This run uses the IHP SG13G2 PDK with a modified .lib file. The gates' delay, capacitance and power values were changed, so the results differ from those of the original IHP SG13G2. The other PDK files (.lef, .gds, wire RC) are unchanged.

===== src/rtl/mux_rr_sched_pkg.sv =====
// mux_rr_sched_pkg
// Shared constants, FSM state encoding and index helper for the round-robin
// mux scheduler (mux_rr_sched) and its pick sub-block (rr_pick).
//   N_REQ     : number of requesters / mux inputs
//   DW        : data width per block
//   SEL_W     : width of a requester index / mux select
//   MAX_BURST : longest run of consecutive beats to one requester when the
//               optional burst mode (MUX_RR_SCHED_BURST_EN) is compiled in
package mux_rr_sched_pkg;

    localparam int N_REQ     = 10;
    localparam int DW        = 8;
    localparam int SEL_W     = 4;
    localparam int MAX_BURST = 4;
    localparam int BURST_W   = 2;

    // IDLE: output slot empty. HOLD: slot full, waiting for out_ready.
    typedef enum logic [0:0] {
        IDLE = 1'b0,
        HOLD = 1'b1
    } state_e;

    // Next index in round-robin order, wrapping N_REQ-1 back to 0.
    // Anything at or beyond the last index also maps to 0 so an index can
    // never escape the legal range.
    function automatic logic [SEL_W-1:0] idx_wrap(input logic [SEL_W-1:0] i);
        if (i >= SEL_W'(N_REQ - 1)) begin
            return '0;
        end
        return i + SEL_W'(1);
    endfunction

endpackage


===== src/rtl/mux_rr_sched_rr_pick.sv =====
// rr_pick
// Combinational round-robin search. Starting one past the last-granted
// index, walks the request vector in circular order and reports the first
// requester found.
//   req   : per-requester request bits
//   ptr   : last-granted index (search starts at ptr+1)
//   found : at least one request is asserted
//   k     : index of the chosen requester (0 when nothing is found)
module rr_pick
    import mux_rr_sched_pkg::*;
(
    input  logic [N_REQ-1:0] req,
    input  logic [SEL_W-1:0] ptr,
    output logic             found,
    output logic [SEL_W-1:0] k
);

    logic [SEL_W-1:0] idx;

    // N_REQ steps cover every index exactly once, ending back on ptr itself,
    // so ptr is picked again only when nobody else is asking.
    always_comb begin
        found = 1'b0;
        k     = '0;
        idx   = ptr;
        for (int step = 0; step < N_REQ; step++) begin
            idx = idx_wrap(idx);
            if (!found && req[idx]) begin
                found = 1'b1;
                k     = idx;
            end
        end
    end

endmodule


===== src/rtl/mux_rr_sched.sv =====
// mux_rr_sched
// Round-robin scheduler sharing a 10-way 8-bit block mux among 10
// requesters. One requesting block is accepted per loadable cycle; its byte
// and select code are registered into a single-stage valid/ready slot.
//   clk       : clock, all state on rising edge
//   rst       : synchronous active-high reset
//   req       : per-requester request
//   req_data  : flattened block data, block i at [i*DW +: DW]
//   gnt       : one-hot combinational accept of the beat consumed this cycle
//   out_valid : slot holds a beat
//   out_ready : downstream accepts the beat
//   out_data  : registered selected byte
//   out_sel   : registered select of the beat in the slot
//   busy      : out_valid or any request pending
// Optional feature: define MUX_RR_SCHED_BURST_EN to let the last-granted
// requester keep the mux for up to MAX_BURST consecutive beats.
module mux_rr_sched
    import mux_rr_sched_pkg::*;
(
    input  logic                clk,
    input  logic                rst,
    input  logic [N_REQ-1:0]    req,
    input  logic [N_REQ*DW-1:0] req_data,
    output logic [N_REQ-1:0]    gnt,
    output logic                out_valid,
    input  logic                out_ready,
    output logic [DW-1:0]       out_data,
    output logic [SEL_W-1:0]    out_sel,
    output logic                busy
);

    state_e           state_q, state_d;
    logic [SEL_W-1:0] ptr_q, ptr_d;
    logic [DW-1:0]    out_data_q, out_data_d;
    logic [SEL_W-1:0] out_sel_q, out_sel_d;
    logic [N_REQ-1:0] gnt_d;

    logic             found;
    logic [SEL_W-1:0] k;
    logic             can_load;
    logic             sel_found;
    logic [SEL_W-1:0] sel_k;
    logic [DW-1:0]    sel_data;

`ifdef MUX_RR_SCHED_BURST_EN
    logic [BURST_W-1:0] burst_cnt_q, burst_cnt_d;
    logic               burst_hit;
`endif

    rr_pick u_pick (
        .req   (req),
        .ptr   (ptr_q),
        .found (found),
        .k     (k)
    );

    assign can_load = (state_q == IDLE) || out_ready;

    // Final choice of requester: in burst mode the current owner keeps the
    // mux while it still asks and has budget left, otherwise plain rotation.
    always_comb begin
`ifdef MUX_RR_SCHED_BURST_EN
        burst_hit = req[ptr_q] && (burst_cnt_q < BURST_W'(MAX_BURST - 1));
        sel_found = burst_hit || found;
        sel_k     = burst_hit ? ptr_q : k;
`else
        sel_found = found;
        sel_k     = k;
`endif
    end

    // Mux steering: pull the chosen block's byte out of the flattened bus.
    always_comb begin
        sel_data = '0;
        for (int i = 0; i < N_REQ; i++) begin
            if (sel_k == SEL_W'(i)) begin
                sel_data = req_data[i*DW +: DW];
            end
        end
    end

    // Accept and next-state logic. A grant is only issued when the slot can
    // take the beat, and never while reset is asserted.
    always_comb begin
        gnt_d      = '0;
        state_d    = state_q;
        ptr_d      = ptr_q;
        out_data_d = out_data_q;
        out_sel_d  = out_sel_q;
`ifdef MUX_RR_SCHED_BURST_EN
        burst_cnt_d = burst_cnt_q;
`endif
        if (can_load) begin
            if (sel_found) begin
                if (!rst) begin
                    gnt_d[sel_k] = 1'b1;
                end
                out_data_d = sel_data;
                out_sel_d  = sel_k;
                ptr_d      = sel_k;
                state_d    = HOLD;
`ifdef MUX_RR_SCHED_BURST_EN
                burst_cnt_d = burst_hit ? (burst_cnt_q + BURST_W'(1)) : '0;
`endif
            end else begin
                state_d = IDLE;
            end
        end
    end

    always_ff @(posedge clk) begin
        if (rst) begin
            state_q    <= IDLE;
            ptr_q      <= SEL_W'(N_REQ - 1);
            out_data_q <= '0;
            out_sel_q  <= '0;
`ifdef MUX_RR_SCHED_BURST_EN
            burst_cnt_q <= '0;
`endif
        end else begin
            state_q    <= state_d;
            ptr_q      <= ptr_d;
            out_data_q <= out_data_d;
            out_sel_q  <= out_sel_d;
`ifdef MUX_RR_SCHED_BURST_EN
            burst_cnt_q <= burst_cnt_d;
`endif
        end
    end

    assign gnt       = gnt_d;
    assign out_valid = (state_q == HOLD);
    assign out_data  = out_data_q;
    assign out_sel   = out_sel_q;
    assign busy      = out_valid | (|req);

endmodule


===== config.mk =====
export PLATFORM = ihp-sg13g2
export DESIGN_NAME = mux_rr_sched
export DESIGN_NICKNAME = d
export VERILOG_FILES = /design/src/rtl/mux_rr_sched_pkg.sv /design/src/rtl/mux_rr_sched_rr_pick.sv /design/src/rtl/mux_rr_sched.sv
export SDC_FILE = /design/constraint.sdc
export NUM_CORES = 1
export LEC_CHECK = 0
export ABC_AREA = 1
export BUFFER_PORTS_ARGS = -buffer_cell sg13g2_buf_2
export CORE_UTILIZATION = 25
export CTS_CLUSTER_DIAMETER = 60
export DETAILED_ROUTE_END_ITERATION = 10
export LIB_FILES = /design/modified/sg13g2_stdcell_typ_1p20V_25C.lib
export SLEW_MARGIN = 20
export SYNTH_ARGS = -nofsm -noshare
export SYNTH_HDL_FRONTEND = slang
export SYNTH_SLANG_ARGS = --single-unit

===== constraint.sdc =====
create_clock -name clk -period 5.1 [get_ports clk]
set_clock_uncertainty 0.15 [all_clocks]
set_input_delay 1.02 -clock clk [delete_from_list [all_inputs] [get_ports clk]]
set_output_delay 1.02 -clock clk [all_outputs]
set_load 0.05 [all_outputs]

===== ihp-sg13g2_excerpts/config.mk =====
# Some lines of ihp-sg13g2/config.mk
# The design's config.mk overrides what is set with ?=.
export DONT_USE_CELLS += \
sg13g2_lgcp_1 \
sg13g2_sighold \
sg13g2_slgcp_1 \
sg13g2_dfrbp_2
export MIN_ROUTING_LAYER    ?= Metal2
export MAX_ROUTING_LAYER    ?= Metal5

===== ihp-sg13g2_excerpts/tech.lef =====
# Some lines of ihp-sg13g2/lef/sg13g2_tech.lef
LAYER Metal2
  TYPE ROUTING ;
  DIRECTION VERTICAL ;
  PITCH 0.48 ;
  WIDTH 0.20 ;
END Metal2
LAYER Metal3
  TYPE ROUTING ;
  DIRECTION HORIZONTAL ;
  PITCH 0.42 ;
  WIDTH 0.20 ;
END Metal3
LAYER Metal4
  TYPE ROUTING ;
  DIRECTION VERTICAL ;
  PITCH 0.48 ;
  WIDTH 0.20 ;
END Metal4
LAYER Metal5
  TYPE ROUTING ;
  DIRECTION HORIZONTAL ;
  PITCH 0.42 ;
  WIDTH 0.20 ;
END Metal5
# Some lines of ihp-sg13g2/lef/sg13g2_stdcell.lef
SITE CoreSite
  CLASS CORE ;
  SIZE 0.48 BY 3.78 ;
END CoreSite

===== ihp-sg13g2_excerpts/setRC.tcl =====
# Some lines of ihp-sg13g2/setRC.tcl
# kohm/um and pF/um, for estimates until the routed wires are extracted.
set_layer_rc -layer Metal2 -resistance 2.53519E-03 -capacitance 1.69121E-04
set_layer_rc -layer Metal3 -resistance 1.54329E-03 -capacitance 1.82832E-04
set_layer_rc -layer Metal4 -resistance 6.31424E-04 -capacitance 1.66454E-04
set_layer_rc -layer Metal5 -resistance 6.84051E-04 -capacitance 8.57431E-05
set_wire_rc -signal -resistance 2.07259E-03 -capacitance 1.73072E-04
set_wire_rc -clock -resistance 2.48603E-03 -capacitance 1.44812E-04

===== ihp-sg13g2_excerpts/modified/cells.lib =====
/* modified .lib: these are not the original PDK's values */
/* Excerpt of the modified library that the flow read. Cells: for some kinds of gate, the type with
   the most total area after synthesis of run 1. It also covers part of the worst setup path after
   layout of run 1. Some of that path's arcs have their delay table, with only the index points near
   the path's slews and loads. Further tables are examples, with their first few index points only.
   Other cells, attributes and tables are omitted. */
/* /design/modified/sg13g2_stdcell_typ_1p20V_25C.lib (modified) */
library (sg13g2_stdcell_typ_1p20V_25C) {
  delay_model : table_lookup;
  capacitive_load_unit (1,pf);
  leakage_power_unit : "1pW";
  time_unit : "1ns";
  voltage_unit : "1V";
  nom_voltage : 1.2;
  power_lut_template (POWER_7x7ds1) {
    variable_1 : input_transition_time;
    variable_2 : total_output_net_capacitance;
  }
  lu_table_template (TIMING_DELAY_7x7ds1) {
    variable_1 : input_net_transition;
    variable_2 : total_output_net_capacitance;
  }
  power_lut_template (passive_POWER_7x1ds1) {
    variable_1 : input_transition_time;
  }
  cell (sg13g2_a21oi_1) {
    area : 9.072;
    cell_leakage_power : 93.8711;
    pin (Y) {
      direction : "output";
      function : "!((A1*A2)+B1)";
      max_capacitance : 0.3;
      timing () {
        related_pin : "A1";
        timing_sense : negative_unate;
        timing_type : combinational;
        cell_rise (TIMING_DELAY_7x7ds1) {
          index_1 ("0.0186, 0.0966, 0.174");
          index_2 ("0.001, 0.0234, 0.039");
          values ( \
            "0.0576995, 0.219805, 0.330545", \
            "0.0893568, 0.259729, 0.370991", \
            "0.106686, 0.293296, 0.405974" \
          );
        }
      }
    }
    pin (A1) {
      direction : "input";
      capacitance : 0.00304406;
    }
    pin (A2) {
      direction : "input";
      capacitance : 0.00307998;
    }
    pin (B1) {
      direction : "input";
      capacitance : 0.00290707;
    }
  }
  cell (sg13g2_buf_2) {
    area : 9.072;
    pin (X) {
      direction : "output";
      function : "A";
      max_capacitance : 0.6;
      timing () {
        related_pin : "A";
        timing_sense : positive_unate;
        timing_type : combinational;
        cell_rise (TIMING_DELAY_7x7ds1) {
          index_1 ("0.0186, 0.0966, 0.174, 0.3294, 0.6408");
          index_2 ("0.001, 0.0468, 0.078");
          values ( \
            "0.0538256, 0.121154, 0.163168", \
            "0.0897681, 0.158134, 0.200102", \
            "0.113024, 0.182812, 0.224844", \
            "0.14668, 0.220528, 0.261876", \
            "0.1929, 0.276239, 0.317153" \
          );
        }
      }
    }
    pin (A) {
      direction : "input";
      capacitance : 0.00280261;
    }
  }
  cell (sg13g2_buf_8) {
    area : 23.5872;
    cell_leakage_power : 498.737;
    pin (X) {
      direction : "output";
      function : "A";
      max_capacitance : 2.4;
    }
    pin (A) {
      direction : "input";
      capacitance : 0.00916538;
    }
  }
  cell (sg13g2_dfrbpq_1) {
    area : 48.9888;
    cell_leakage_power : 301.204;
    pin (Q) {
      direction : "output";
      function : "IQ";
      max_capacitance : 0.3;
      timing () {
        related_pin : "CLK";
        timing_sense : non_unate;
        timing_type : rising_edge;
        cell_fall (TIMING_DELAY_7x7ds1) {
          index_1 ("0.0186, 0.0966, 0.174");
          index_2 ("0.039, 0.0648, 0.108");
          values ( \
            "0.265667, 0.327936, 0.432134", \
            "0.306947, 0.369184, 0.473217", \
            "0.334433, 0.39665, 0.50068" \
          );
        }
      }
    }
    pin (CLK) {
      direction : "input";
      capacitance : 0.00326822;
      internal_power () {
        rise_power (passive_POWER_7x1ds1) {
          index_1 ("0.0186, 0.0966, 0.174");
          values ( \
            "0.00916884, 0.00884821, 0.00887013" \
          );
        }
      }
    }
    pin (D) {
      direction : "input";
      capacitance : 0.00167515;
    }
    pin (RESET_B) {
      direction : "input";
      capacitance : 0.00600226;
    }
    ff (IQ,IQN) {
      clear : "RESET_B'";
      clocked_on : "CLK";
      next_state : "D";
    }
  }
  cell (sg13g2_inv_1) {
    area : 5.4432;
    cell_leakage_power : 42.2121;
    pin (Y) {
      direction : "output";
      function : "!(A)";
      max_capacitance : 0.3;
      internal_power () {
        related_pin : "A";
        rise_power (POWER_7x7ds1) {
          index_1 ("0.0186, 0.0966");
          index_2 ("0.001, 0.0234");
          values ( \
            "0.00132098, 0.0016987", \
            "0.00132059, 0.00148844" \
          );
        }
      }
    }
    pin (A) {
      direction : "input";
      capacitance : 0.00375636;
    }
  }
  cell (sg13g2_inv_2) {
    area : 7.2576;
    pin (Y) {
      direction : "output";
      function : "!(A)";
      max_capacitance : 0.6;
      timing () {
        related_pin : "A";
        timing_sense : negative_unate;
        timing_type : combinational;
        cell_rise (TIMING_DELAY_7x7ds1) {
          index_1 ("0.0966, 0.174, 0.3294");
          index_2 ("0.001, 0.0468");
          values ( \
            "0.0518418, 0.195143", \
            "0.0636428, 0.246562", \
            "0.0777304, 0.326614" \
          );
        }
      }
    }
    pin (A) {
      direction : "input";
      capacitance : 0.00743409;
    }
  }
  cell (sg13g2_nand2_1) {
    area : 7.2576;
    cell_leakage_power : 54.4346;
    pin (Y) {
      direction : "output";
      function : "!(A*B)";
      max_capacitance : 0.3;
    }
    pin (A) {
      direction : "input";
      capacitance : 0.00343426;
    }
    pin (B) {
      direction : "input";
      capacitance : 0.00354396;
    }
  }
  cell (sg13g2_nand2_2) {
    area : 10.8864;
    pin (Y) {
      direction : "output";
      function : "!(A*B)";
      max_capacitance : 0.6;
      timing () {
        related_pin : "B";
        timing_sense : negative_unate;
        timing_type : combinational;
        cell_fall (TIMING_DELAY_7x7ds1) {
          index_1 ("0.0966, 0.174, 0.3294");
          index_2 ("0.001, 0.0468");
          values ( \
            "0.0671059, 0.199079", \
            "0.0827498, 0.235993", \
            "0.102302, 0.296596" \
          );
        }
      }
    }
    pin (A) {
      direction : "input";
      capacitance : 0.00665403;
    }
    pin (B) {
      direction : "input";
      capacitance : 0.00679862;
    }
  }
  cell (sg13g2_nor2_2) {
    area : 10.8864;
    pin (Y) {
      direction : "output";
      function : "!(A+B)";
      max_capacitance : 0.3;
      timing () {
        related_pin : "B";
        timing_sense : negative_unate;
        timing_type : combinational;
        cell_rise (TIMING_DELAY_7x7ds1) {
          index_1 ("0.0186, 0.0966, 0.174");
          index_2 ("0.001, 0.0234");
          values ( \
            "0.0291972, 0.0933582", \
            "0.0484898, 0.125247", \
            "0.0584172, 0.151916" \
          );
        }
      }
    }
    pin (A) {
      direction : "input";
      capacitance : 0.00597742;
    }
    pin (B) {
      direction : "input";
      capacitance : 0.00577245;
    }
  }
  cell (sg13g2_nor3_1) {
    area : 9.072;
    cell_leakage_power : 52.2963;
    pin (Y) {
      direction : "output";
      function : "!(A+B+C)";
      max_capacitance : 0.3;
      internal_power () {
        related_pin : "C";
        rise_power (POWER_7x7ds1) {
          index_1 ("0.0186, 0.0966, 0.174");
          index_2 ("0.001, 0.0234");
          values ( \
            "0.00317145, 0.00352031", \
            "0.00302733, 0.00329127", \
            "0.00315306, 0.00323173" \
          );
        }
      }
    }
    pin (A) {
      direction : "input";
      capacitance : 0.00310131;
    }
    pin (B) {
      direction : "input";
      capacitance : 0.00311293;
    }
    pin (C) {
      direction : "input";
      capacitance : 0.00298572;
    }
  }
  cell (sg13g2_o21ai_1) {
    area : 9.072;
    cell_leakage_power : 83.5824;
    pin (Y) {
      direction : "output";
      function : "!((A1+A2)*B1)";
      max_capacitance : 0.3;
      timing () {
        related_pin : "A1";
        timing_sense : negative_unate;
        timing_type : combinational;
        cell_rise (TIMING_DELAY_7x7ds1) {
          index_1 ("0.0186, 0.0966");
          index_2 ("0.001, 0.0234, 0.039");
          values ( \
            "0.0634994, 0.212446, 0.314435", \
            "0.0905809, 0.24323, 0.345488" \
          );
        }
      }
    }
    pin (A1) {
      direction : "input";
      capacitance : 0.00424815;
    }
    pin (A2) {
      direction : "input";
      capacitance : 0.00420916;
    }
    pin (B1) {
      direction : "input";
      capacitance : 0.00404413;
    }
  }
  cell (sg13g2_or2_1) {
    area : 9.072;
    cell_leakage_power : 80.4265;
    pin (X) {
      direction : "output";
      function : "(A+B)";
      max_capacitance : 0.3;
      timing () {
        related_pin : "A";
        timing_sense : positive_unate;
        timing_type : combinational;
        cell_rise (TIMING_DELAY_7x7ds1) {
          index_1 ("0.0186, 0.0966, 0.174");
          index_2 ("0.001, 0.0234");
          values ( \
            "0.0653854, 0.141916", \
            "0.108495, 0.185632", \
            "0.136297, 0.214442" \
          );
        }
      }
    }
    pin (A) {
      direction : "input";
      capacitance : 0.00286375;
    }
    pin (B) {
      direction : "input";
      capacitance : 0.00266466;
    }
  }
  cell (sg13g2_tiehi) {
    area : 7.2576;
    cell_leakage_power : 28.4524;
    pin (L_HI) {
      direction : "output";
      function : "1";
    }
  }
}

(results with the modified .lib)
Use of the excerpt's cells after synthesis of run 1
{ "synth_cells_by_type": {"columns": ["lib_cell", "count", "total_area_um2"], "rows": [
  ["nor3_1", 93, 843.7],
  ["dfrbpq_1", 15, 734.8],
  ["inv_1", 92, 500.8],
  ["nand2_1", 64, 464.5],
  ["o21ai_1", 25, 226.8],
  ["buf_8", 9, 212.3],
  ["nor2_2", 18, 196.0],
  ["a21oi_1", 18, 163.3],
  ["nand2_2", 13, 141.5],
  ["inv_2", 8, 58.1],
  ["buf_2", 4, 36.3],
  ["or2_1", 3, 27.2],
  ["tiehi", 1, 7.3],
  ["other types (17)", 218, 2106.4],
  ["total", 581, 5718.9]
]} }

Slew, load and delay along the final worst setup path of run 1
With extracted wires. A load is pins plus wire; the timer also models wire resistance, so a delay can differ from the table's value at that load.
{ "layout_launch": {"kind": "flip-flop to output port", "launch_clock_arrival_ns": 0.1305} }
{ "layout_arcs": {"columns": ["lib_cell", "pins", "edge_in_out", "input_wire_delay_ns", "input_slew_ns", "output_load_pF", "cell_delay_ns", "t_out_ns"], "rows": [
  ["dfrbpq_1", "CLK->Q", "rise->fall", 0.0000, 0.0226, 0.0494, 0.2921, 0.4226],
  ["nor3_1", "C->Y", "fall->rise", 0.0006, 0.1698, 0.0044, 0.1205, 0.5437],
  ["nor2b_1", "A->Y", "rise->fall", 0.0000, 0.1067, 0.0190, 0.1020, 0.6457],
  ["nor2_1", "B->Y", "fall->rise", 0.0003, 0.0795, 0.0453, 0.3020, 0.9481],
  ["buf_2", "A->X", "rise->rise", 0.0003, 0.3586, 0.0329, 0.2028, 1.1512],
  ["nor2b_1", "A->Y", "rise->fall", 0.0003, 0.0805, 0.0038, 0.0449, 1.1964],
  ["nor2_1", "B->Y", "fall->rise", 0.0000, 0.0289, 0.0265, 0.1789, 1.3753],
  ["nor2_2", "A->Y", "rise->fall", 0.0006, 0.2156, 0.0102, 0.0881, 1.4640],
  ["nor2_2", "B->Y", "fall->rise", 0.0000, 0.0778, 0.0038, 0.0529, 1.5170],
  ["nor2b_2", "B_N->Y", "rise->rise", 0.0000, 0.0416, 0.0068, 0.1006, 1.6176],
  ["nor2b_2", "A->Y", "rise->fall", 0.0001, 0.0493, 0.0110, 0.0396, 1.6572],
  ["nor2b_2", "A->Y", "fall->rise", 0.0001, 0.0326, 0.0223, 0.0929, 1.7502],
  ["nand2_2", "B->Y", "rise->fall", 0.0002, 0.1008, 0.0217, 0.1281, 1.8785],
  ["nor3_2", "C->Y", "fall->rise", 0.0003, 0.1007, 0.0251, 0.1718, 2.0505],
  ["nand3_1", "B->Y", "rise->fall", 0.0002, 0.1797, 0.0244, 0.3074, 2.3581],
  ["nor3_2", "C->Y", "fall->rise", 0.0003, 0.2676, 0.0193, 0.1849, 2.5434],
  ["nand2_2", "A->Y", "rise->fall", 0.0001, 0.1690, 0.0223, 0.1481, 2.6916],
  ["nor3_1", "C->Y", "fall->rise", 0.0001, 0.1168, 0.0080, 0.1406, 2.8324],
  ["nor3_2", "B->Y", "rise->fall", 0.0001, 0.1356, 0.0570, 0.1469, 2.9793],
  ["inv_2", "A->Y", "fall->rise", 0.0008, 0.1090, 0.0240, 0.1287, 3.1089],
  ["nand2_2", "B->Y", "rise->fall", 0.0002, 0.1082, 0.0360, 0.1721, 3.2811],
  ["nor2_1", "B->Y", "fall->rise", 0.0007, 0.1538, 0.0038, 0.0821, 3.3639],
  ["buf_2", "A->X", "rise->rise", 0.0000, 0.0677, 0.0575, 0.1580, 3.5219]
]} }
{ "layout_path_end": {"arrival_ns": 3.5231, "required_time_ns": 3.9300, "setup_slack_ns": 0.4069} }

(results with the modified .lib)
==> metrics.md, run 1 <==
| Metric | Value |
|---|---|
| Status | `finished, final reports clean` |
| Final worst path period need | `4.693 ns` |
| Clock root cell | `buf_8` |
| I/O Buffers | `116` |
| Final hold slack | `0.1980 ns` |
| Layout area overhead | `19.16%` |
| Vias in the first global route | `4100` |
| Antenna violations before repair | `0` |
| Final Cycle Share | `92.02%` |
| DRT iter0 DRCs | `167` |
| Die area | `34690 um2` |
| Global Route Usage Sum | `6.345%` |
| Top fanout value on the critical path | `8` |
| Post-synth top area share | `14.75%` |
| TritonCTS Buffers | `5` |
| Mapped Area | `5719 um2` |
| Initial Utilization | `25.74%` |
| Gpl congestion | `0.6143` |
| Crit path kind | `reg2out` |
| Avg Cell Area, Syn | `9.843 um2` |
| First drt pass iteration count | `4` |
| # fillers | `1626` |
| Post-CTS setup buffer count | `0` |
| WL Metal4 | `466 um` |
| Critical Path Slowest Stage Cell | `nand3_1` |
| Layout Nets | `815` |
| Max-cap violations | `0` |
| Number of remaining DRC errors | `0` |
| FP Rows | `39` |
| Core ar. | `22220 um2` |
| Slew Limit Fails | `0` |
| Sequential area share after synthesis | `12.85%` |
| Synth cell count leaders | `115 x nor2_1, 93 x nor3_1, 92 x inv_1, 64 x nand2_1, 33 x nor3_2` |
| Clock Sinks | `15` |
| Main synth FF type | `dfrbpq_1` |
| # diodes | `0` |
| DR vias | `3924` |
| Wire length on Metal2 | `7458 um` |
| Cells after synthesis | `581` |
| Die Span X | `186.2 um` |
| DP HPWL | `14340 um` |
| H-tree Lvls | `2` |
| Clk slew on worst S/H paths | `0.02 ns` |
| Worst-margin pin slew | `0.4174 ns` |
| Slew HR | `83.35%` |
| Hold Crit Class | `reg2reg` |
| Worst-case clock buffer depth | `2` |
| Max-fanout violation count | `0` |
| Tap cells | `0` |
| CTS tree | `done` |
| Critical path required time | `3.93 ns` |
| Placed cells | `714` |
| Die Y | `186.2 um` |
| RSZ-0062 raised after global routing | `false` |
| Clk Latency, worst-skew pair | `0.13 ns` |
| Metal3 Wirelength | `8596 um` |
| Top cells by area, synth | `nor3_1 15%, nor2_1 15%, dfrbpq_1 13%, nor3_2 9.4%, inv_1 8.8%` |
| Syn. warnings | `1` |
| CTS hold repair buffers | `0` |
| Crit-path max cell delay | `0.31 ns` |
| Startpoint types | `flop` |
| Routed Antenna Nets | `0` |
| Wire length per cell | `22.91 um` |
| Yosys reg bits | `15` |
| CP endpoint kind | `output port` |
| Top-count cell post-synth | `nor2_1` |
| CP cell instances | `nor3_1 -> nor2b_1 -> nor2_1 -> buf_2 -> nor2b_1 -> nor2_1 -> nor2_2 -> nor2_2 -> nor2b_2 -> nor2b_2 -> nor2b_2 -> nand2_2 -> nor3_2 -> nand3_1 -> nor3_2 -> nand2_2 -> nor3_1 -> nor3_2 -> inv_2 -> nand2_2 -> nor2_1 -> buf_2` |
| Post-cts resize count | `0` |
| Maximum number of pins on one net before global-route repair | `9` |
| Final WL | `16520 um` |
| Top Family by Delay on Critical Path | `simple AND/OR/NAND/NOR gates` |
| Bufs and invs on worst path | `3` |
| Setup_tns | `0 ns` |
| WP data arrival | `3.52 ns` |
| Boundary pin count | `117` |
| Global-route wire length before repair | `25420 um` |
| Avg Vias per Cell | `5.442` |
| Final hold violation count | `0` |
| Remaining Overflow, GRT | `0` |
| Library cells used by synthesis | `30` |
| Layout cell share with drive strength beyond 1 | `28.57%` |
| # setup viols final | `0` |
| FMAX | `0.2131 GHz` |
| Cell taking the most area after synthesis | `nor3_1` |
| Layout Cells excl Fill | `721` |
==> kinds of logic (layout without fill, tap and decap cells) <==
family / Yosys count / in the layout / synth area share, %
simple gates: 388 / 388 / 61.77
flops: 15 / 15 / 12.85
other cells: 1 / 15 / 0.1269
buf+inv: 129 / 255 / 17.39
compound gates: 48 / 48 / 7.866
==> per-layer routing <==
layer   share of wire [%]  global-route usage, %
Metal4                2.8                 0.1291
Metal2                 45                  13.47
Metal5                  0                      0
Metal3                 52                  11.88
==> worst reg2reg max path, delay by kind of cell (launching register included) <==
kind	cells	stage delay, ns
DFF	1	0.29
and+or+nand+nor	23	2.90
buffers and inverters	4	0.76
==> final cells by class <==
type	count	area, um2	area share, %
Multi-Input combinational cell	436	3983	58.44
Sequential cell	15	734.8	10.78
Inverter	103	591.5	8.679
Clock inverter	1	5.443	0.07987
Clock buffer	5	117.9	1.731
Tie cell	15	108.9	1.597
Timing Repair Buffer	146	1274	18.69
==> sequential cells by signal, indices dropped and copies added (netlist names) <==
signal     flops
out_data       8
out_sel        2
out_valid      1
ptr_q          4
==> final timing paths <==
kind               from          end  slack [ns]  depth (start not counted)
max reg2reg    ptr_q[2]  out_data[5]        0.87                         27
min          out_sel[0]   out_sel[0]        0.20                          2
min reg2reg  out_sel[0]   out_sel[0]        0.20                          2
max            ptr_q[2]       gnt[6]        0.41                         22
==> layout by cell type (no fill, tap or decap) <==
cell / count
dfrbpq_1: 15
or2_1: 3
nand4_1: 1
a21oi_1: 18
inv_1: 93
nor2b_2: 6
nand3b_1: 3
nand2b_2: 1
a21o_1: 1
nand2_1: 64
inv_2: 8
tiehi: 15
a22oi_1: 3
inv_4: 3
o21ai_1: 25
nor3_1: 93
nor2b_1: 30
buf_8: 5
nor2_2: 18
nor3_2: 33
nand3_1: 4
a21oi_2: 1
nor2_1: 115
nand2b_1: 3
buf_1: 28
buf_2: 118
nand2_2: 13
nor4_1: 1
==> per-stage QoR <==
stage | setup slack [ns] | cell area (um2) | utilization, %
2_1_floorplan | 0.6824 | 5821 | -
3_3_place_gp | 0.5132 | 6684 | 30.08
3_5_place_dp | 0.4266 | 6684 | 30.08
4_1_cts | 0.4173 | 6808 | 30.64
5_1_grt | 0.003100 | 6815 | 30.67
6_report | 0.4069 | 6815 | 30.67
Power of run 1 is not shown: default switching activity piles up to over one toggle a cycle in this logic, so the estimate is an artifact.
==> run 2, diff against run 1 <==
CELL_PAD_IN_SITES_DETAIL_PLACEMENT = 2   (was not set)
CELL_PAD_IN_SITES_GLOBAL_PLACEMENT = 2   (was not set)
PLACE_DENSITY_LB_ADDON = 0.1   (was not set)
(results with the modified .lib)
==> run 2 against run 1 <==
Die area unchanged. Global-route usage rose by 1.5 points. Hold slack improved by 0.011 ns. Critical path depth fell by 3. Setup slack improved by 0.10 ns. Critical path type is now in2out.
==> metrics.md, run 2 (same netlist as run 1, synthesis figures left out) <==
| Metric | Value |
|---|---|
| Final hold violation count | `0 (unchanged)` |
| Gpl congestion | `0.5209 (was 0.6143)` |
| Critical path required time | `3.93 ns (about the same)` |
| Layout Nets | `818 (was 815)` |
| Clk slew on worst S/H paths | `0.02 ns (about the same)` |
| Top Layer Used | `Metal4 (unchanged)` |
| H-tree Lvls | `2 (unchanged)` |
| Die area | `34690 um2 (unchanged)` |
| Antenna violations before repair | `0 (unchanged)` |
| Clk Latency, worst-skew pair | `0.13 ns (about the same)` |
| Setup ws final | `0.5067 ns (was 0.4069 ns)` |
| Crit-path max cell delay | `0.22 ns (was 0.31 ns)` |
| Wire length per cell | `28.31 um (was 22.91 um)` |
| DRT iter0 DRCs | `158 (was 167)` |
| Die Span X | `186.2 um (unchanged)` |
| WL Metal4 | `71 um (was 466 um)` |
| Setup_tns | `0 ns (unchanged)` |
| RSZ-0062 raised after global routing | `false (unchanged)` |
| Most frequent cells in the layout | `116 x buf_2, 115 x nor2_1, 93 x inv_1, 93 x nor3_1, 64 x nand2_1 (was 118 x buf_2, 115 x nor2_1, 93 x inv_1, 93 x nor3_1, 64 x nand2_1)` |
| Post-Place Worst Slack | `0.3282 ns (was 0.4266 ns)` |
| Clock root cell | `buf_8 (unchanged)` |
| Status | `finished, final reports clean (unchanged)` |
| Routed Antenna Nets | `0 (unchanged)` |
| Tap cells | `0 (unchanged)` |
| Final worst path period need | `4.593 ns (was 4.693 ns)` |
| Initial Utilization | `25.74% (unchanged)` |
| CP cell instances | `buf_2 -> inv_1 -> nor3_1 -> nor2_1 -> nor2_2 -> nor2_2 -> nor2b_2 -> nor2b_2 -> nor2b_2 -> nand2_2 -> nor3_2 -> nand3_1 -> nor3_2 -> nand2b_2 -> nand2_1 -> nor2b_2 -> nand2_2 -> nor3_1 -> buf_2 (was nor3_1 -> nor2b_1 -> nor2_1 -> buf_2 -> nor2b_1 -> nor2_1 -> nor2_2 -> nor2_2 -> nor2b_2 -> nor2b_2 -> nor2b_2 -> nand2_2 -> nor3_2 -> nand3_1 -> nor3_2 -> nand2_2 -> nor3_1 -> nor3_2 -> inv_2 -> nand2_2 -> nor2_1 -> buf_2)` |
| Wire length on Metal2 | `10810 um (was 7458 um)` |
| Critical Path Slowest Stage Cell | `nor2_1 (was nand3_1)` |
| CTS tree | `done (unchanged)` |
| Layout area overhead | `19.48% (was 19.16%)` |
| # fillers | `1768 (was 1626)` |
| Slew HR | `79.38% (was 83.35%)` |
| Clock Sinks | `15 (unchanged)` |
| Number of remaining DRC errors | `0 (unchanged)` |
| DR vias | `3892 (was 3924)` |
| Final Cycle Share | `90.07% (was 92.02%)` |
| Global-route wire length before repair | `30930 um (was 25420 um)` |
| Slew Limit Fails | `0 (unchanged)` |
| Final hold slack | `0.2091 ns (was 0.1980 ns)` |
| Post-cts resize count | `0 (unchanged)` |
| Global Route Usage Sum | `7.810% (was 6.345%)` |
| # setup viols final | `0 (unchanged)` |
| Core ar. | `22220 um2 (unchanged)` |
| Remaining Overflow, GRT | `0 (unchanged)` |
| Boundary pin count | `117 (unchanged)` |
| Crit path kind | `in2out (was reg2out)` |
| Startpoint types | `input pin (was flop)` |
| FP Rows | `39 (unchanged)` |
| Worst-margin pin slew | `0.5171 ns (was 0.4174 ns)` |
| Final WL | `20500 um (was 16520 um)` |
| I/O Buffers | `116 (unchanged)` |
| WP data arrival | `3.42 ns (was 3.52 ns)` |
| Die Y | `186.2 um (unchanged)` |
| Avg Vias per Cell | `5.376 (was 5.442)` |
| # diodes | `0 (unchanged)` |
| Metal3 Wirelength | `9618 um (was 8596 um)` |
| Max-cap violations | `0 (unchanged)` |
| Hold Crit Class | `reg2reg (unchanged)` |
| TritonCTS Buffers | `5 (unchanged)` |
| Max reg flops | `8 (unchanged)` |
| DP HPWL | `18180 um (was 14340 um)` |
| Worst-case clock buffer depth | `2 (unchanged)` |
| Leading cell type in the layout, fill and taps excluded | `buf_2 (unchanged)` |
| CP endpoint kind | `output port (unchanged)` |
| Maximum number of pins on one net before global-route repair | `9 (unchanged)` |
| Vias in the first global route | `4445 (was 4100)` |
| Layout cell share with drive strength beyond 1 | `28.18% (was 28.57%)` |
| Max-fanout violation count | `0 (unchanged)` |
| Cell mode on critical path | `nor2b_2` |
| Top fanout value on the critical path | `7 (was 8)` |
| FMAX | `0.2177 GHz (was 0.2131 GHz)` |
| First drt pass iteration count | `4 (unchanged)` |
## run 2: worst max-delay path, delay by kind of cell
family,cells,cell delay [ns]
buffers and inverters,3,0.29
and+or+nand+nor,16,2.12
## run 2: final cells by class
type,count,area (um2),share of cell area [%]
Clock buffer,5,117.9,1.726
Clock inverter,1,5.443,0.07966
Inverter,103,591.5,8.656
Multi-Input combinational cell,436,3983,58.28
Sequential cell,15,734.8,10.75
Tie cell,15,108.9,1.593
Timing Repair Buffer,149,1292,18.91
## run 2: timing repair
item | in CTS | in global routing
setup endpoints to repair | 0 | 8
setup buffers | 0 | 1
hold buffers | 0 | 0
## run 2: per-stage QoR
stage / utilization, % / std cells / instance area, um2
after floorplan: - / 595 / 5821
after global placement: 30.17 / 717 / 6702
after detailed placement: 30.17 / 717 / 6702
after CTS: 30.72 / 723 / 6826
after global routing: 30.75 / 724 / 6833
final: 30.75 / 724 / 6833
## run 2: worst paths after layout
kind | from | endpoint | slack (ns) | cells past startpoint
hold reg to reg | out_sel[0] | out_sel[0] | 0.21 | 2
setup / recovery | req[1] | gnt[5] | 0.51 | 19
setup reg to reg | ptr_q[2] | out_data[5] | 0.98 | 23
hold / removal | out_sel[0] | out_sel[0] | 0.21 | 2
## run 2: per-layer routing
layer,global-route usage (%),vias to the layer above
Metal1,-,2094
Metal4,0,0
Metal3,13.37,12
Metal2,18.32,1786
Metal5,0,-
Power of run 2 is left out for the same reason.
==> run 3, diff against run 2 <==
CELL_PAD_IN_SITES_DETAIL_PLACEMENT = 0   (was 2)
(results with the modified .lib)
==> run 3 against run 2 <==
Clock-buffer cell count unchanged. Hold slack worse by 0.014 ns. Setup slack worse by 0.098 ns. Maximum frequency down 2.1%. Critical path depth up 1. Core utilization about the same. Final area down 0.11%. Routed wire length down 10%. Non-clock buffer count down 1.
==> metrics.md, run 3 (same netlist as run 1, synthesis figures left out) <==
| Metric | Value |
|---|---|
| Global-route wire length before repair | `26870 um (was 30930 um)` |
| Global Route Usage Sum | `6.869% (was 7.810%)` |
| Startpoint types | `input pin (unchanged)` |
| Gpl congestion | `0.5209 (unchanged)` |
| Avg Vias per Cell | `5.225 (was 5.376)` |
| Layout Cells excl Fill | `723 (was 724)` |
| Clk Latency, worst-skew pair | `0.13 ns (about the same)` |
| # setup viols final | `0 (unchanged)` |
| H-tree Lvls | `2 (unchanged)` |
| Final worst path period need | `4.691 ns (was 4.593 ns)` |
| CTS tree | `done (unchanged)` |
| Antenna violations before repair | `0 (unchanged)` |
| Slew Limit Fails | `0 (unchanged)` |
| TritonCTS Buffers | `5 (unchanged)` |
| Max reg flops | `8 (unchanged)` |
| Clock Sinks | `15 (unchanged)` |
| Layout Nets | `817 (was 818)` |
| Die Y | `186.2 um (unchanged)` |
| Layout area overhead | `19.35% (was 19.48%)` |
| Worst-margin pin slew | `0.4685 ns (was 0.5171 ns)` |
| # diodes | `0 (unchanged)` |
| Routed Antenna Nets | `0 (unchanged)` |
| Max-fanout violation count | `0 (unchanged)` |
| Remaining Overflow, GRT | `0 (unchanged)` |
| Final hold violation count | `0 (unchanged)` |
| DRT iter0 DRCs | `158 (unchanged)` |
| Final WL | `18380 um (was 20500 um)` |
| Post-CTS setup buffer count | `0 (unchanged)` |
| Status | `finished, final reports clean (unchanged)` |
| CP startpoint | `req[1] (unchanged)` |
| Die Span X | `186.2 um (unchanged)` |
| Leading cell type in the layout, fill and taps excluded | `buf_2 (unchanged)` |
| Post-cts resize count | `0 (unchanged)` |
| Layout cell share with drive strength beyond 1 | `28.22% (was 28.18%)` |
| Number of remaining DRC errors | `0 (unchanged)` |
| Worst-case clock buffer depth | `2 (unchanged)` |
| Placed cells | `717 (unchanged)` |
| Clk slew on worst S/H paths | `0.02 ns (about the same)` |
| DP HPWL | `16220 um (was 18180 um)` |
| Hold Crit Start | `out_sel[3] (was out_sel[0])` |
| Clock root cell | `buf_8 (unchanged)` |
| Max-cap violations | `0 (unchanged)` |
| WP data arrival | `3.52 ns (was 3.42 ns)` |
| Setup_tns | `0 ns (unchanged)` |
| Most frequent cells in the layout | `116 x buf_2, 115 x nor2_1, 93 x inv_1, 93 x nor3_1, 64 x nand2_1 (unchanged)` |
| Crit path kind | `in2out (unchanged)` |
| Final Cycle Share | `91.98% (was 90.07%)` |
| CP endpoint kind | `output port (unchanged)` |
| Slew HR | `81.31% (was 79.38%)` |
| Boundary pin count | `117 (unchanged)` |
| Area occupied by registers | `734.8 um2 (unchanged)` |
| Multi-input gate area | `3983 um2 (unchanged)` |
| Maximum number of pins on one net before global-route repair | `9 (unchanged)` |
| Core ar. | `22220 um2 (unchanged)` |
| Tap cells | `0 (unchanged)` |
| Reg-to-reg startpoint | `ptr_q[2] (unchanged)` |
| FMAX | `0.2132 GHz (was 0.2177 GHz)` |
| Critical path required time | `3.93 ns (about the same)` |
| # fillers | `1678 (was 1768)` |
| RSZ-0062 raised after global routing | `false (unchanged)` |
| DR vias | `3778 (was 3892)` |
| Initial Utilization | `25.74% (unchanged)` |
| CTS hold repair buffers | `0 (unchanged)` |
| Top fanout value on the critical path | `7 (unchanged)` |
| Vias in the first global route | `3978 (was 4445)` |
| First drt pass iteration count | `4 (unchanged)` |
| I/O Buffers | `116 (unchanged)` |
| Wire length per cell | `25.42 um (was 28.31 um)` |
| FP Rows | `39 (unchanged)` |
| Hold Crit Class | `reg2reg (unchanged)` |
| Die area | `34690 um2 (unchanged)` |
## run 3: through the flow
stage          util (%)  instance area [um2]  setup WS (ns)  hold WS [ns]
2_1_floorplan         -                 5821         0.6824        0.2866
3_3_place_gp      30.17                 6702         0.4871        0.1953
3_5_place_dp      30.17                 6702         0.4115        0.1919
4_1_cts           30.72                 6826         0.4111        0.1995
5_1_grt           30.72                 6826        0.02119        0.2217
6_report          30.72                 6826         0.4090        0.1949
## run 3: metal layers
| metal | vias to the layer above | track usage (%) | wire length [um] |
|---|---|---|---|
| Metal5 | - | 0 | 0 |
| Metal4 | 0 | 0 | 271 |
| Metal3 | 52 | 12.32 | 8805 |
| Metal2 | 1630 | 15.41 | 9305 |
| Metal1 | 2096 | - | - |
## run 3: path summary, 6_finish.rpt
kind                            slack (ns)  cells past startpoint          end
worst min register to register        0.19                      2   out_sel[3]
worst max-delay path                  0.41                     20       gnt[5]
worst max register to register        0.98                     24  out_data[4]
worst min-delay path                  0.19                      2   out_sel[3]
## run 3: critical path: stages
cell	delay, ns
buf_2	0.06
inv_1	0.05
nor3_1	0.04
nor2_1	0.21
nor2_2	0.10
nor2_2	0.06
nor2b_2	0.10
nor2b_2	0.04
nor2b_2	0.09
nand2_2	0.13
nor3_2	0.17
nand3_1	0.33
nor3_2	0.20
nand2_2	0.15
nor2_2	0.09
nor2_1	0.05
nor2b_2	0.12
nand2_2	0.20
nor3_1	0.14
buf_2	0.17
## run 3: final cells by class
type                       count  area share [%]
clock buffer                   5           1.728
clock inverter                 1         0.07974
inverter                     103           8.666
multi-input combinational    436           58.35
sequential                    15           10.77
tie                           15           1.595
timing repair buffer         148           18.82
Power of run 3 is left out for the same reason.
